$ cat config.mk
export PLATFORM = asap7
export DESIGN_NAME = apb_mem_slave_flat
export DESIGN_NICKNAME = d
export VERILOG_FILES = /design/src/rtl/apb_mem_slave_pkg.sv /design/src/rtl/apb_mem_slave_if.sv /design/src/rtl/apb_strb_merge.sv /design/src/rtl/apb_mem_slave.sv /design/src/flat_wrapper.sv
export VERILOG_INCLUDE_DIRS = /design/src /design/src/rtl
export SDC_FILE = /design/constraint.sdc
export NUM_CORES = 1
export LEC_CHECK = 0
export BUFFER_PORTS_ARGS = -buffer_cell BUFx2_ASAP7_75t_R
export CAP_MARGIN = 10
export CELL_PAD_IN_SITES_DETAIL_PLACEMENT = 1
export CELL_PAD_IN_SITES_GLOBAL_PLACEMENT = 1
export CORE_ASPECT_RATIO = 1.1
export CORE_MARGIN = 1.5
export CORE_UTILIZATION = 44
export CORNER = TC
export CTS_BUF_LIST = BUFx16f_ASAP7_75t_R
export DETAILED_ROUTE_END_ITERATION = 16
export GPL_ROUTABILITY_DRIVEN = 0
export PLACE_DENSITY_LB_ADDON = 0.1
export SLEW_MARGIN = 10
export SYNTH_ARGS = -nofsm -noshare
export SYNTH_HDL_FRONTEND = slang
export SYNTH_HIERARCHICAL = 1
export SYNTH_MINIMUM_KEEP_SIZE = 0
export SYNTH_SLANG_ARGS = --single-unit
export TNS_END_PERCENT = 5
$ cat constraint.sdc
# times in ps, capacitances in fF
create_clock -name clk -period 480 [get_ports clk]
set_clock_uncertainty 20 [all_clocks]
set_input_delay 24 -clock clk [delete_from_list [all_inputs] [get_ports clk]]
set_output_delay 24 -clock clk [all_outputs]
set_load 0.5 [all_outputs]
$ cat src/rtl/apb_arch.svh
// Bus geometry shared by every APB block in this slice.
// Each width can be overridden from the tool command line.
`ifndef APB_ARCH_SVH
`define APB_ARCH_SVH

`ifndef ADDR_WIDTH
`define ADDR_WIDTH 32
`endif

`ifndef DATA_WIDTH
`define DATA_WIDTH 32
`endif

`ifndef STRB_SIZE
`define STRB_SIZE 4
`endif

`endif

$ cat src/rtl/apb_mem_slave_pkg.sv
// Shared types and constants for the APB memory completer.
// Holds the FSM state encoding, the access classification and a lane-merge helper.
`include "apb_arch.svh"

package apb_mem_slave_pkg;

    localparam int WAIT_CYCLES_MAX = 15;
    localparam int CNT_W           = 4;

    // Encoded as plain constants so the state register stays a bare vector.
    typedef logic [2:0] state_t;
    localparam state_t ST_IDLE  = 3'd0;
    localparam state_t ST_WAIT  = 3'd1;
    localparam state_t ST_MERGE = 3'd2;
    localparam state_t ST_RDCAP = 3'd3;
    localparam state_t ST_RESP  = 3'd4;

    typedef enum logic [1:0] {
        ACC_READ    = 2'd0,
        ACC_FULL_WR = 2'd1,
        ACC_ZERO_WR = 2'd2,
        ACC_PART_WR = 2'd3
    } access_t;

    function automatic logic [`DATA_WIDTH-1:0] merge_lanes(
        input logic [`DATA_WIDTH-1:0] wdata,
        input logic [`DATA_WIDTH-1:0] old_data,
        input logic [`STRB_SIZE-1:0]  strobe
    );
        logic [`DATA_WIDTH-1:0] result;
        result = old_data;
        for (int i = 0; i < `STRB_SIZE; i++) begin
            if (strobe[i]) result[8*i +: 8] = wdata[8*i +: 8];
        end
        return result;
    endfunction

endpackage

$ cat src/rtl/apb_mem_slave_if.sv
// APB completer-side bus bundle: request from the master, response back to it.
`include "apb_arch.svh"

interface apb_mem_slave_if #(
    parameter int ADDR_WIDTH = `ADDR_WIDTH,
    parameter int DATA_WIDTH = `DATA_WIDTH,
    parameter int STRB_SIZE  = `STRB_SIZE
);
    logic                  sel;
    logic                  enable;
    logic                  write;
    logic [STRB_SIZE-1:0]  strobe;
    logic [ADDR_WIDTH-1:0] addr;
    logic [DATA_WIDTH-1:0] wdata;
    logic                  ready;
    logic                  slverr;
    logic [DATA_WIDTH-1:0] rdata;

    modport master (
        output sel, enable, write, strobe, addr, wdata,
        input  ready, slverr, rdata
    );

    modport slave (
        input  sel, enable, write, strobe, addr, wdata,
        output ready, slverr, rdata
    );
endinterface

$ cat src/rtl/apb_strb_merge.sv
// Per-byte select between new write data and the word read back from memory.
`include "apb_arch.svh"

module apb_strb_merge #(
    parameter int STRB_SIZE = `STRB_SIZE
) (
    input  logic [STRB_SIZE-1:0]   strobe,
    input  logic [STRB_SIZE*8-1:0] wdata,
    input  logic [STRB_SIZE*8-1:0] data_out,
    output logic [STRB_SIZE*8-1:0] merged
);
    for (genvar i = 0; i < STRB_SIZE; i++) begin : g_lane
        assign merged[8*i +: 8] = strobe[i] ? wdata[8*i +: 8] : data_out[8*i +: 8];
    end
endmodule

$ cat src/rtl/apb_mem_slave.sv
// APB completer in front of a single-port synchronous word memory with 1-cycle read latency.
// Partial-strobe writes become a read-modify-write because the memory has no byte enables.
`include "apb_arch.svh"

module apb_mem_slave
    import apb_mem_slave_pkg::*;
#(
    parameter int ADDR_WIDTH  = `ADDR_WIDTH,
    parameter int DATA_WIDTH  = `DATA_WIDTH,
    parameter int STRB_SIZE   = `STRB_SIZE,
    parameter int MEM_DEPTH   = 256,
    parameter int WAIT_CYCLES = 0
) (
    input  logic                         clk,
    input  logic                         rst_n,
    apb_mem_slave_if.slave               bus,
    output logic                         wr,
    output logic [$clog2(MEM_DEPTH)-1:0] address,
    output logic [DATA_WIDTH-1:0]        data_in,
    input  logic [DATA_WIDTH-1:0]        data_out
);
    localparam int MEM_AW = $clog2(MEM_DEPTH);
    localparam logic [CNT_W-1:0] CNT_LOAD =
        CNT_W'((WAIT_CYCLES > WAIT_CYCLES_MAX) ? WAIT_CYCLES_MAX : WAIT_CYCLES);
    localparam logic [ADDR_WIDTH-3:0] DEPTH_WORDS = (ADDR_WIDTH-2)'(MEM_DEPTH);

    state_t                state;
    state_t                state_nxt;
    logic [CNT_W-1:0]      cnt;
    logic [MEM_AW-1:0]     word_q;
    access_t               access_q;
    access_t               access_d;
    logic [STRB_SIZE-1:0]  strobe_q;
    logic [DATA_WIDTH-1:0] wdata_q;
    logic [DATA_WIDTH-1:0] rdata_q;
    logic [DATA_WIDTH-1:0] merged;
    logic                  err_q;
    logic                  setup;
    logic                  addr_err;
    logic                  at_issue;

    assign setup    = bus.sel && !bus.enable;
    assign addr_err = (bus.addr[1:0] != 2'b00) || (bus.addr[ADDR_WIDTH-1:2] >= DEPTH_WORDS);
    assign at_issue = (state == ST_WAIT) && (cnt == '0) && bus.sel;

    always_comb begin
        access_d = ACC_READ;
        if (bus.write) begin
            if (&bus.strobe)          access_d = ACC_FULL_WR;
            else if (bus.strobe == '0) access_d = ACC_ZERO_WR;
            else                       access_d = ACC_PART_WR;
        end
    end

    apb_strb_merge #(
        .STRB_SIZE (STRB_SIZE)
    ) u_merge (
        .strobe   (strobe_q),
        .wdata    (wdata_q),
        .data_out (data_out),
        .merged   (merged)
    );

    // Dropping sel after the setup phase abandons the transfer without a response.
    always_comb begin
        // NOTE: every path must assign state_nxt; the default up front keeps this purely combinational.
        state_nxt = state;
        case (state)
            ST_IDLE: begin
                if (setup) state_nxt = ST_WAIT;
            end
            ST_WAIT: begin
                if (!bus.sel)                     state_nxt = ST_IDLE;
                else if (cnt != '0)               state_nxt = ST_WAIT;
                else if (err_q)                   state_nxt = ST_RESP;
                else if (access_q == ACC_READ)    state_nxt = ST_RDCAP;
                else if (access_q == ACC_PART_WR) state_nxt = ST_MERGE;
                else                              state_nxt = ST_RESP;
            end
            ST_MERGE, ST_RDCAP: begin
                state_nxt = bus.sel ? ST_RESP : ST_IDLE;
            end
            ST_RESP: begin
                state_nxt = ST_IDLE;
            end
            default: begin
                state_nxt = ST_IDLE;
            end
        endcase
    end

    // NOTE: state is updated with non-blocking assignments so every flop samples pre-edge values.
    always_ff @(posedge clk or negedge rst_n) begin
        if (!rst_n) begin
            state    <= ST_IDLE;
            cnt      <= '0;
            word_q   <= '0;
            access_q <= ACC_READ;
            strobe_q <= '0;
            wdata_q  <= '0;
            err_q    <= 1'b0;
            rdata_q  <= '0;
        end else begin
            state <= state_nxt;
            if (state == ST_IDLE && setup) begin
                cnt      <= CNT_LOAD;
                word_q   <= bus.addr[MEM_AW+1:2];
                access_q <= access_d;
                strobe_q <= bus.strobe;
                wdata_q  <= bus.wdata;
                err_q    <= addr_err;
            end else if (state == ST_WAIT && cnt != '0) begin
                cnt <= cnt - CNT_W'(1);
            end
            if (state == ST_RDCAP && bus.sel) begin
                rdata_q <= data_out;
            end
        end
    end

    // The address is always presented; only wr qualifies an actual memory write.
    assign address = word_q;
    assign wr      = (at_issue && !err_q && access_q == ACC_FULL_WR) ||
                     (state == ST_MERGE && bus.sel);

    always_comb begin
        data_in = '0;
        if (state == ST_MERGE) begin
            data_in = merged;
        end else if (state == ST_WAIT && access_q == ACC_FULL_WR) begin
            data_in = wdata_q;
        end
    end

    assign bus.ready  = (state == ST_RESP);
    assign bus.slverr = (state == ST_RESP) && err_q;
    assign bus.rdata  = (state == ST_RESP && !err_q && access_q == ACC_READ) ? rdata_q : '0;

endmodule

$ cat src/flat_wrapper.sv
// flat-port wrapper written by rule: the top's interface ports become plain ports
module apb_mem_slave_flat import apb_mem_slave_pkg::*;
#(
    parameter int ADDR_WIDTH  = `ADDR_WIDTH,
    parameter int DATA_WIDTH  = `DATA_WIDTH,
    parameter int STRB_SIZE   = `STRB_SIZE,
    parameter int MEM_DEPTH   = 256,
    parameter int WAIT_CYCLES = 0
)
  (clk, rst_n, wr, address, data_in, data_out, bus_sel, bus_enable, bus_write, bus_strobe, bus_addr, bus_wdata, bus_ready, bus_slverr, bus_rdata);
  apb_mem_slave_if #(.ADDR_WIDTH(ADDR_WIDTH), .DATA_WIDTH(DATA_WIDTH), .STRB_SIZE(STRB_SIZE)) bus_i ();
  input  logic clk;
  input  logic rst_n;
  output logic wr;
  output logic [$clog2(MEM_DEPTH)-1:0] address;
  output logic [DATA_WIDTH-1:0] data_in;
  input  logic [DATA_WIDTH-1:0] data_out;
  input wire logic [$bits(bus_i.sel)-1:0] bus_sel;
  input wire logic [$bits(bus_i.enable)-1:0] bus_enable;
  input wire logic [$bits(bus_i.write)-1:0] bus_write;
  input wire logic [$bits(bus_i.strobe)-1:0] bus_strobe;
  input wire logic [$bits(bus_i.addr)-1:0] bus_addr;
  input wire logic [$bits(bus_i.wdata)-1:0] bus_wdata;
  output wire logic [$bits(bus_i.ready)-1:0] bus_ready;
  output wire logic [$bits(bus_i.slverr)-1:0] bus_slverr;
  output wire logic [$bits(bus_i.rdata)-1:0] bus_rdata;
  assign bus_i.sel = bus_sel;
  assign bus_i.enable = bus_enable;
  assign bus_i.write = bus_write;
  assign bus_i.strobe = bus_strobe;
  assign bus_i.addr = bus_addr;
  assign bus_i.wdata = bus_wdata;
  assign bus_ready = bus_i.ready;
  assign bus_slverr = bus_i.slverr;
  assign bus_rdata = bus_i.rdata;
  apb_mem_slave #(.ADDR_WIDTH(ADDR_WIDTH), .DATA_WIDTH(DATA_WIDTH), .STRB_SIZE(STRB_SIZE), .MEM_DEPTH(MEM_DEPTH), .WAIT_CYCLES(WAIT_CYCLES)) u_core (.clk(clk), .rst_n(rst_n), .bus(bus_i), .wr(wr), .address(address), .data_in(data_in), .data_out(data_out));
endmodule
# Word level (Yosys, flattened, before mapping)
# Index checks and enable logic that the tools add are counted.
classes:
  n_lt_le_gt_ge: 1
  n_reduce_logical: 26
  add_sub_neg: 1
  n_mux: 20
  n_eq_ne: 7
op_table:
  columns: ["cell", "n"]
  rows:
  - ["32-bit two-way mux", 3]
  - ["8-bit two-way mux", 4]
  - ["30-bit by 9-bit greater-or-equal comparator with 1-bit output, second input constant", 1]
  - ["3-bit two-way mux", 7]
  - ["1-bit logical AND", 13]
  - ["3-bit one-hot mux with 3 select lines", 1]
  - ["4-bit logical NOT", 2]
  - ["4-bit two-way mux", 2]
  - ["3-bit by 2-bit == test with 1-bit output, second input constant", 2]
  - ["2-bit two-way mux", 2]
  - ["4-bit AND reduction", 1]
  - ["2-bit nonzero test", 2]
  - ["4-bit nonzero test", 1]
  - ["4-bit by 1-bit subtractor with 4-bit output, second input constant", 1]
  - ["3-bit by 1-bit == test with 1-bit output, second input constant", 1]
  - ["3-bit == test, second input constant", 1]
  - ["3-bit logical NOT", 1]
  - ["2-bit by 1-bit == test with 1-bit output, second input constant", 1]
  - ["2-bit == test, second input constant", 1]
  - ["1-bit logical NOT", 2]
  - ["2-bit logical NOT", 1]
  - ["1-bit logical OR", 2]
  - ["2-bit by 1-bit != test with 1-bit output, second input constant", 1]
  - ["2-bit OR reduction", 1]
  - ["1-bit two-way mux", 1]
totals:
  word_cells: 63
  register_bits: 86
  inputBits: 105

# Longest topological paths before layout
depth:
  word_depth: 7
  ltp_mapped: 6
  depth_no_buf: 4

# Hierarchy
# Netlist, hierarchy kept.
by_module_without_submodules:
  columns: ["module", "n_inst", "cells_each", "seq_area_each_um2", "area_per_inst_um2"]
  rows:
  - ["apb_mem_slave", 1, 433, 32.601, 66.820]
  - ["apb_strb_merge", 1, 68, 0.000, 6.299]

# Worst setup path before layout
# OpenSTA, ideal clock, no wires.
synth_timing:
  path_type: "flip-flop to flip-flop"
  from: "register u_core.state[0]"
  to: "register u_core.access_q[1]"
  setup_time_ps: 28.5
  setup_slack_ps: 232.9
  t_arrival_ps: 198.7
  t_required_ps: 431.5
  stages_incl_launch_ff: 6
  period_less_slack_ps: 247.1
  path_cell_list: "DFFASRHQNx1 > NAND2x2 > OR3x2 > BUFx6f > OR3x1 > OAI21x1"
synth_via:
  elab_chain_cells: 2
synth_lines:
  columns: ["item", "line", "rtl"]
  rows:
  - ["start: declaration", "apb_mem_slave.sv:27", "state_t state;"]
  - ["start signal: assignment", "apb_mem_slave.sv:104", "state <= state_nxt;"]
  - ["3-bit logical NOT", "apb_mem_slave.sv:105", "if (state == ST_IDLE && setup) begin"]
  - ["1-bit logical AND", "apb_mem_slave.sv:105", null]
  - ["end signal: assignment", "apb_mem_slave.sv:108", "access_q <= access_d;"]
  - ["end: declaration", "apb_mem_slave.sv:31", "access_t access_q;"]
# No other way between the ends.
# A chain may end at the register's enable or synchronous reset.

# Final worst setup path
layout_timing:
  from: "register u_core.state[2]"
  to: "output data_in[10]"
layout_via:
  elab_chain_cells: 4
layout_lines:
  columns: ["item", "line", "rtl"]
  rows:
  - ["3-bit by 1-bit == test with 1-bit output", "apb_mem_slave.sv:130", "end else if (state == ST_WAIT && access_q == ACC_FULL_WR) begin"]
  - ["1-bit logical AND", "apb_mem_slave.sv:130", null]
  - ["32-bit two-way mux", "apb_mem_slave.sv:130", null]
  - ["32-bit two-way mux *", "apb_mem_slave.sv:128", "if (state == ST_MERGE) begin"]
  - ["end: declaration", "flat_wrapper.sv:16", "output logic [DATA_WIDTH-1:0] data_in;"]
# Every way passes the cells marked *; elsewhere a longest branch is shown, timed or not.

==> impl_metrics.ini <==
[timing]
period_needed_ps = 395
rsz0062_at_grt = false
max_freq_mhz = 2530
finalCritPeriodShare_pct = 82.2
fin_setup_tns_ps = 0
setup_violations = 0
slew_violations = 0
slew_headroom_pct = 26.8
finalHoldViolCount = 0
hold-worst-slack_ps = 2.82
worst_pin_slew_ps = 234

[pwr]
p_comb_share_pct = 37.7
power_leakage_nw = 86.2
power_frac_seq_pct = 35.3
internal-power_w = 0.000546
p_sw_w = 0.000245
switching_share_pct = 31.0
power.density_nw_per_um2 = 7850
peakVddDrop_mv = 2.39
pwr-share-clk_pct = 27.0

[grt]
grt_use_total_pct = 9.65
grt_pass1_vias = 6153
grt_pass1_wl_mm = 3.12
grt_overflow = 0
grt_max_degree = 67

[finish]
final_cell_mix = 288 x BUFx2, 86 x DFFASRHQNx1, 86 x TIEHIx1
drive_above_1_share_pct = 55.4
final_nets = 967
diodes = 0
fin_util_pct = 62.2
nFillCells = 1295
fin_area_um2 = 101
final_common_cell = BUFx2
stdcell_count = 963
area_delta_synth_final_pct = 37.8

[worst_setup_path]
crit_type = flip-flop to output port
crit_required_ps = 436
r2r_setup_slack_ps = 155
reg2reg_from = u_core/state[2]$_DFFE_PN0P_
cp.arrival_ps = 351
r2r_end = u_core/cnt[2]$_DFFE_PN0P_
reg2reg_depth = 3
critPathMaxFanout = 32
end_kind = output port
critPathLaunchType = flip-flop

[yosys]
netlist_area_um2 = 73.1
synth.distinct_cells = 32
yosysSeqAreaShare_pct = 44.6
synth_top_area_cell = DFFASRHQNx1
synth_area_leaders = DFFASRHQNx1 45%, AO21x2 11%, AND2x4 8.8%
yosysWarnings = 34
avgSynthCellArea_um2 = 0.146
ys_seq_elements = 86
yosysTopAreaCellShare_pct = 44.6
syn_inst = 501

[job]
cap_violations = 0

[floorplan]
die-area_um2 = 253
fp-row-count = 49
core_um2 = 162
io_pins = 180
die_width_um = 15.3
fp.dieH_um = 16.5
initial_core_util_pct = 45.1

[drt]
ant_nets = 0
vias = 6013
wirelength_mm = 1.99
vias_per_cell = 6.24
first_iter_violations = 119
drcViolationCount = 0
wl_per_cell_um = 2.06
dr.pass1.iters = 3

[placed_design]
post-place-cells = 839
port_buffers = 179
dp_hpwl_mm = 1.42
placed_area_um2 = 89.6

[clocking]
cts_setup_buffers = 0
ctsRootBufferMaster = BUFx16f
cts_tree = done
clk_pin_slew_worst_paths_ps = 11
cts-buffers-inserted = 9
htreeDepth = 3
cts-resized-gates = 0
cts_sinks = 86
clock_path_buffers = 2
clock_latency_ps = 47

[worst_hold_path]
worstHoldEndpoint = u_core/strobe_q[2]$_DFFE_PN0P_
worstHoldPathCells = 3
hold_class = input pin to flip-flop
min_from = bus_strobe[2]

[outcome]
status = completed
==> per-layer routing <==
layer	up-vias	share of wire (%)	track usage, %	wire [µm]
M1	2309	-	-	-
M2	3259	35	19.4	691
M3	338	50	20.4	990
M4	107	9.3	3.69	185
M5	0	5.9	3.59	118
M6	0	0	0	0
M7	-	0	0	0
==> synthesized netlist by cell type (all sizes together) <==
cell type    n
AO21       110
NAND2        4
INV         58
OAI21        2
NOR3         1
OR5          4
OR3          4
AND2        78
AOI211       1
BUF         30
OA211        1
AND3         9
AND4         3
XNOR2        2
NOR2        66
OR2          1
OA21         2
DFFASRHQN   86
AO32        33
TIEHI        1
OR4          5
==> critical path: stages (launching register included) <==
cell         delay, ps
DFFASRHQNx1         90
AND3x1             111
AO32x1              58
BUFx2               21
==> worst max path at each step <==
stage,start,endpoint,slack [ps],cells after the start
3_3_place_gp,u_core/state[2]$_DFFE_PN0P_,data_in[13],154,3
2_1_floorplan,u_core/state[0]$_DFFE_PN0P_,u_core/access_q[1]$_DFFE_PN0P_,233,5
6_report,u_core/state[2]$_DFFE_PN0P_,data_in[10],85,3
3_5_place_dp,u_core/state[1]$_DFFE_PN0P_,data_in[1],148,4
5_1_grt,u_core/state[0]$_DFFE_PN0P_,bus_rdata[3],74,5
4_1_cts,u_core/state[2]$_DFFE_PN0P_,data_in[1],94,3
==> power groups by stage <==
stage / clock network, W / logic [W] / registers [W]
after global placement: 0 / 0.000276 / 0.000282
final: 0.000213 / 0.000298 / 0.000279
after global routing: 0.000222 / 0.000314 / 0.000281
after floorplan: 0 / 0.000233 / 0.000279
after detailed placement: 0 / 0.000281 / 0.000283
after CTS: 0.000215 / 0.000298 / 0.000279
==> cell type report <==
cell class / count / area (µm²) / area share, %
clock buffers: 9 / 2.89 / 2.86
clock inverters: 5 / 0.262 / 0.260
inverters: 58 / 2.60 / 2.57
multi-input cells: 326 / 34.2 / 34.0
flip-flops and latches: 86 / 32.6 / 32.3
well taps: 98 / 2.86 / 2.84
tie cells: 86 / 3.76 / 3.73
repair buffers: 295 / 21.6 / 21.4
==> kinds of logic (layout without fill, tap and decap cells) <==
family                 count (synthesis)  count (layout)  synth area share (%)
AND/OR/NAND/NOR                      175             175                  25.4
AO/OA/AOI/OAI                        149             149                  21.0
buffers and inverters                 88             367                  8.55
flip-flops                            86              86                  44.6
XOR/XNOR                               2               2                 0.439
other                                  1              86                0.0598
==> registers in the layout, summed over array words and instances (netlist names) <==
| signal | cells |
|---|---|
| u_core/state | 3 |
| u_core/wdata_q | 32 |
| u_core/err_q | 1 |
| u_core/rdata_q | 32 |
| u_core/address | 8 |
| u_core/strobe_q | 4 |
| u_core/access_q | 2 |
| u_core/cnt | 4 |
==> timing repair <==
action	4_1_cts	5_1_grt
endpoints found under the setup margin	0	0
endpoints found under the hold margin	129	1
hold buffers	109	1
==> stage by stage <==
stage	total power [W]	setup WS (ps)
finish	0.000791	85.2
global route	0.000817	74.2
CTS	0.000793	93.9
detailed placement	0.000564	148
global placement	0.000558	154
floorplan	0.000512	233
Note: power is estimated with default switching activity, not from simulation.
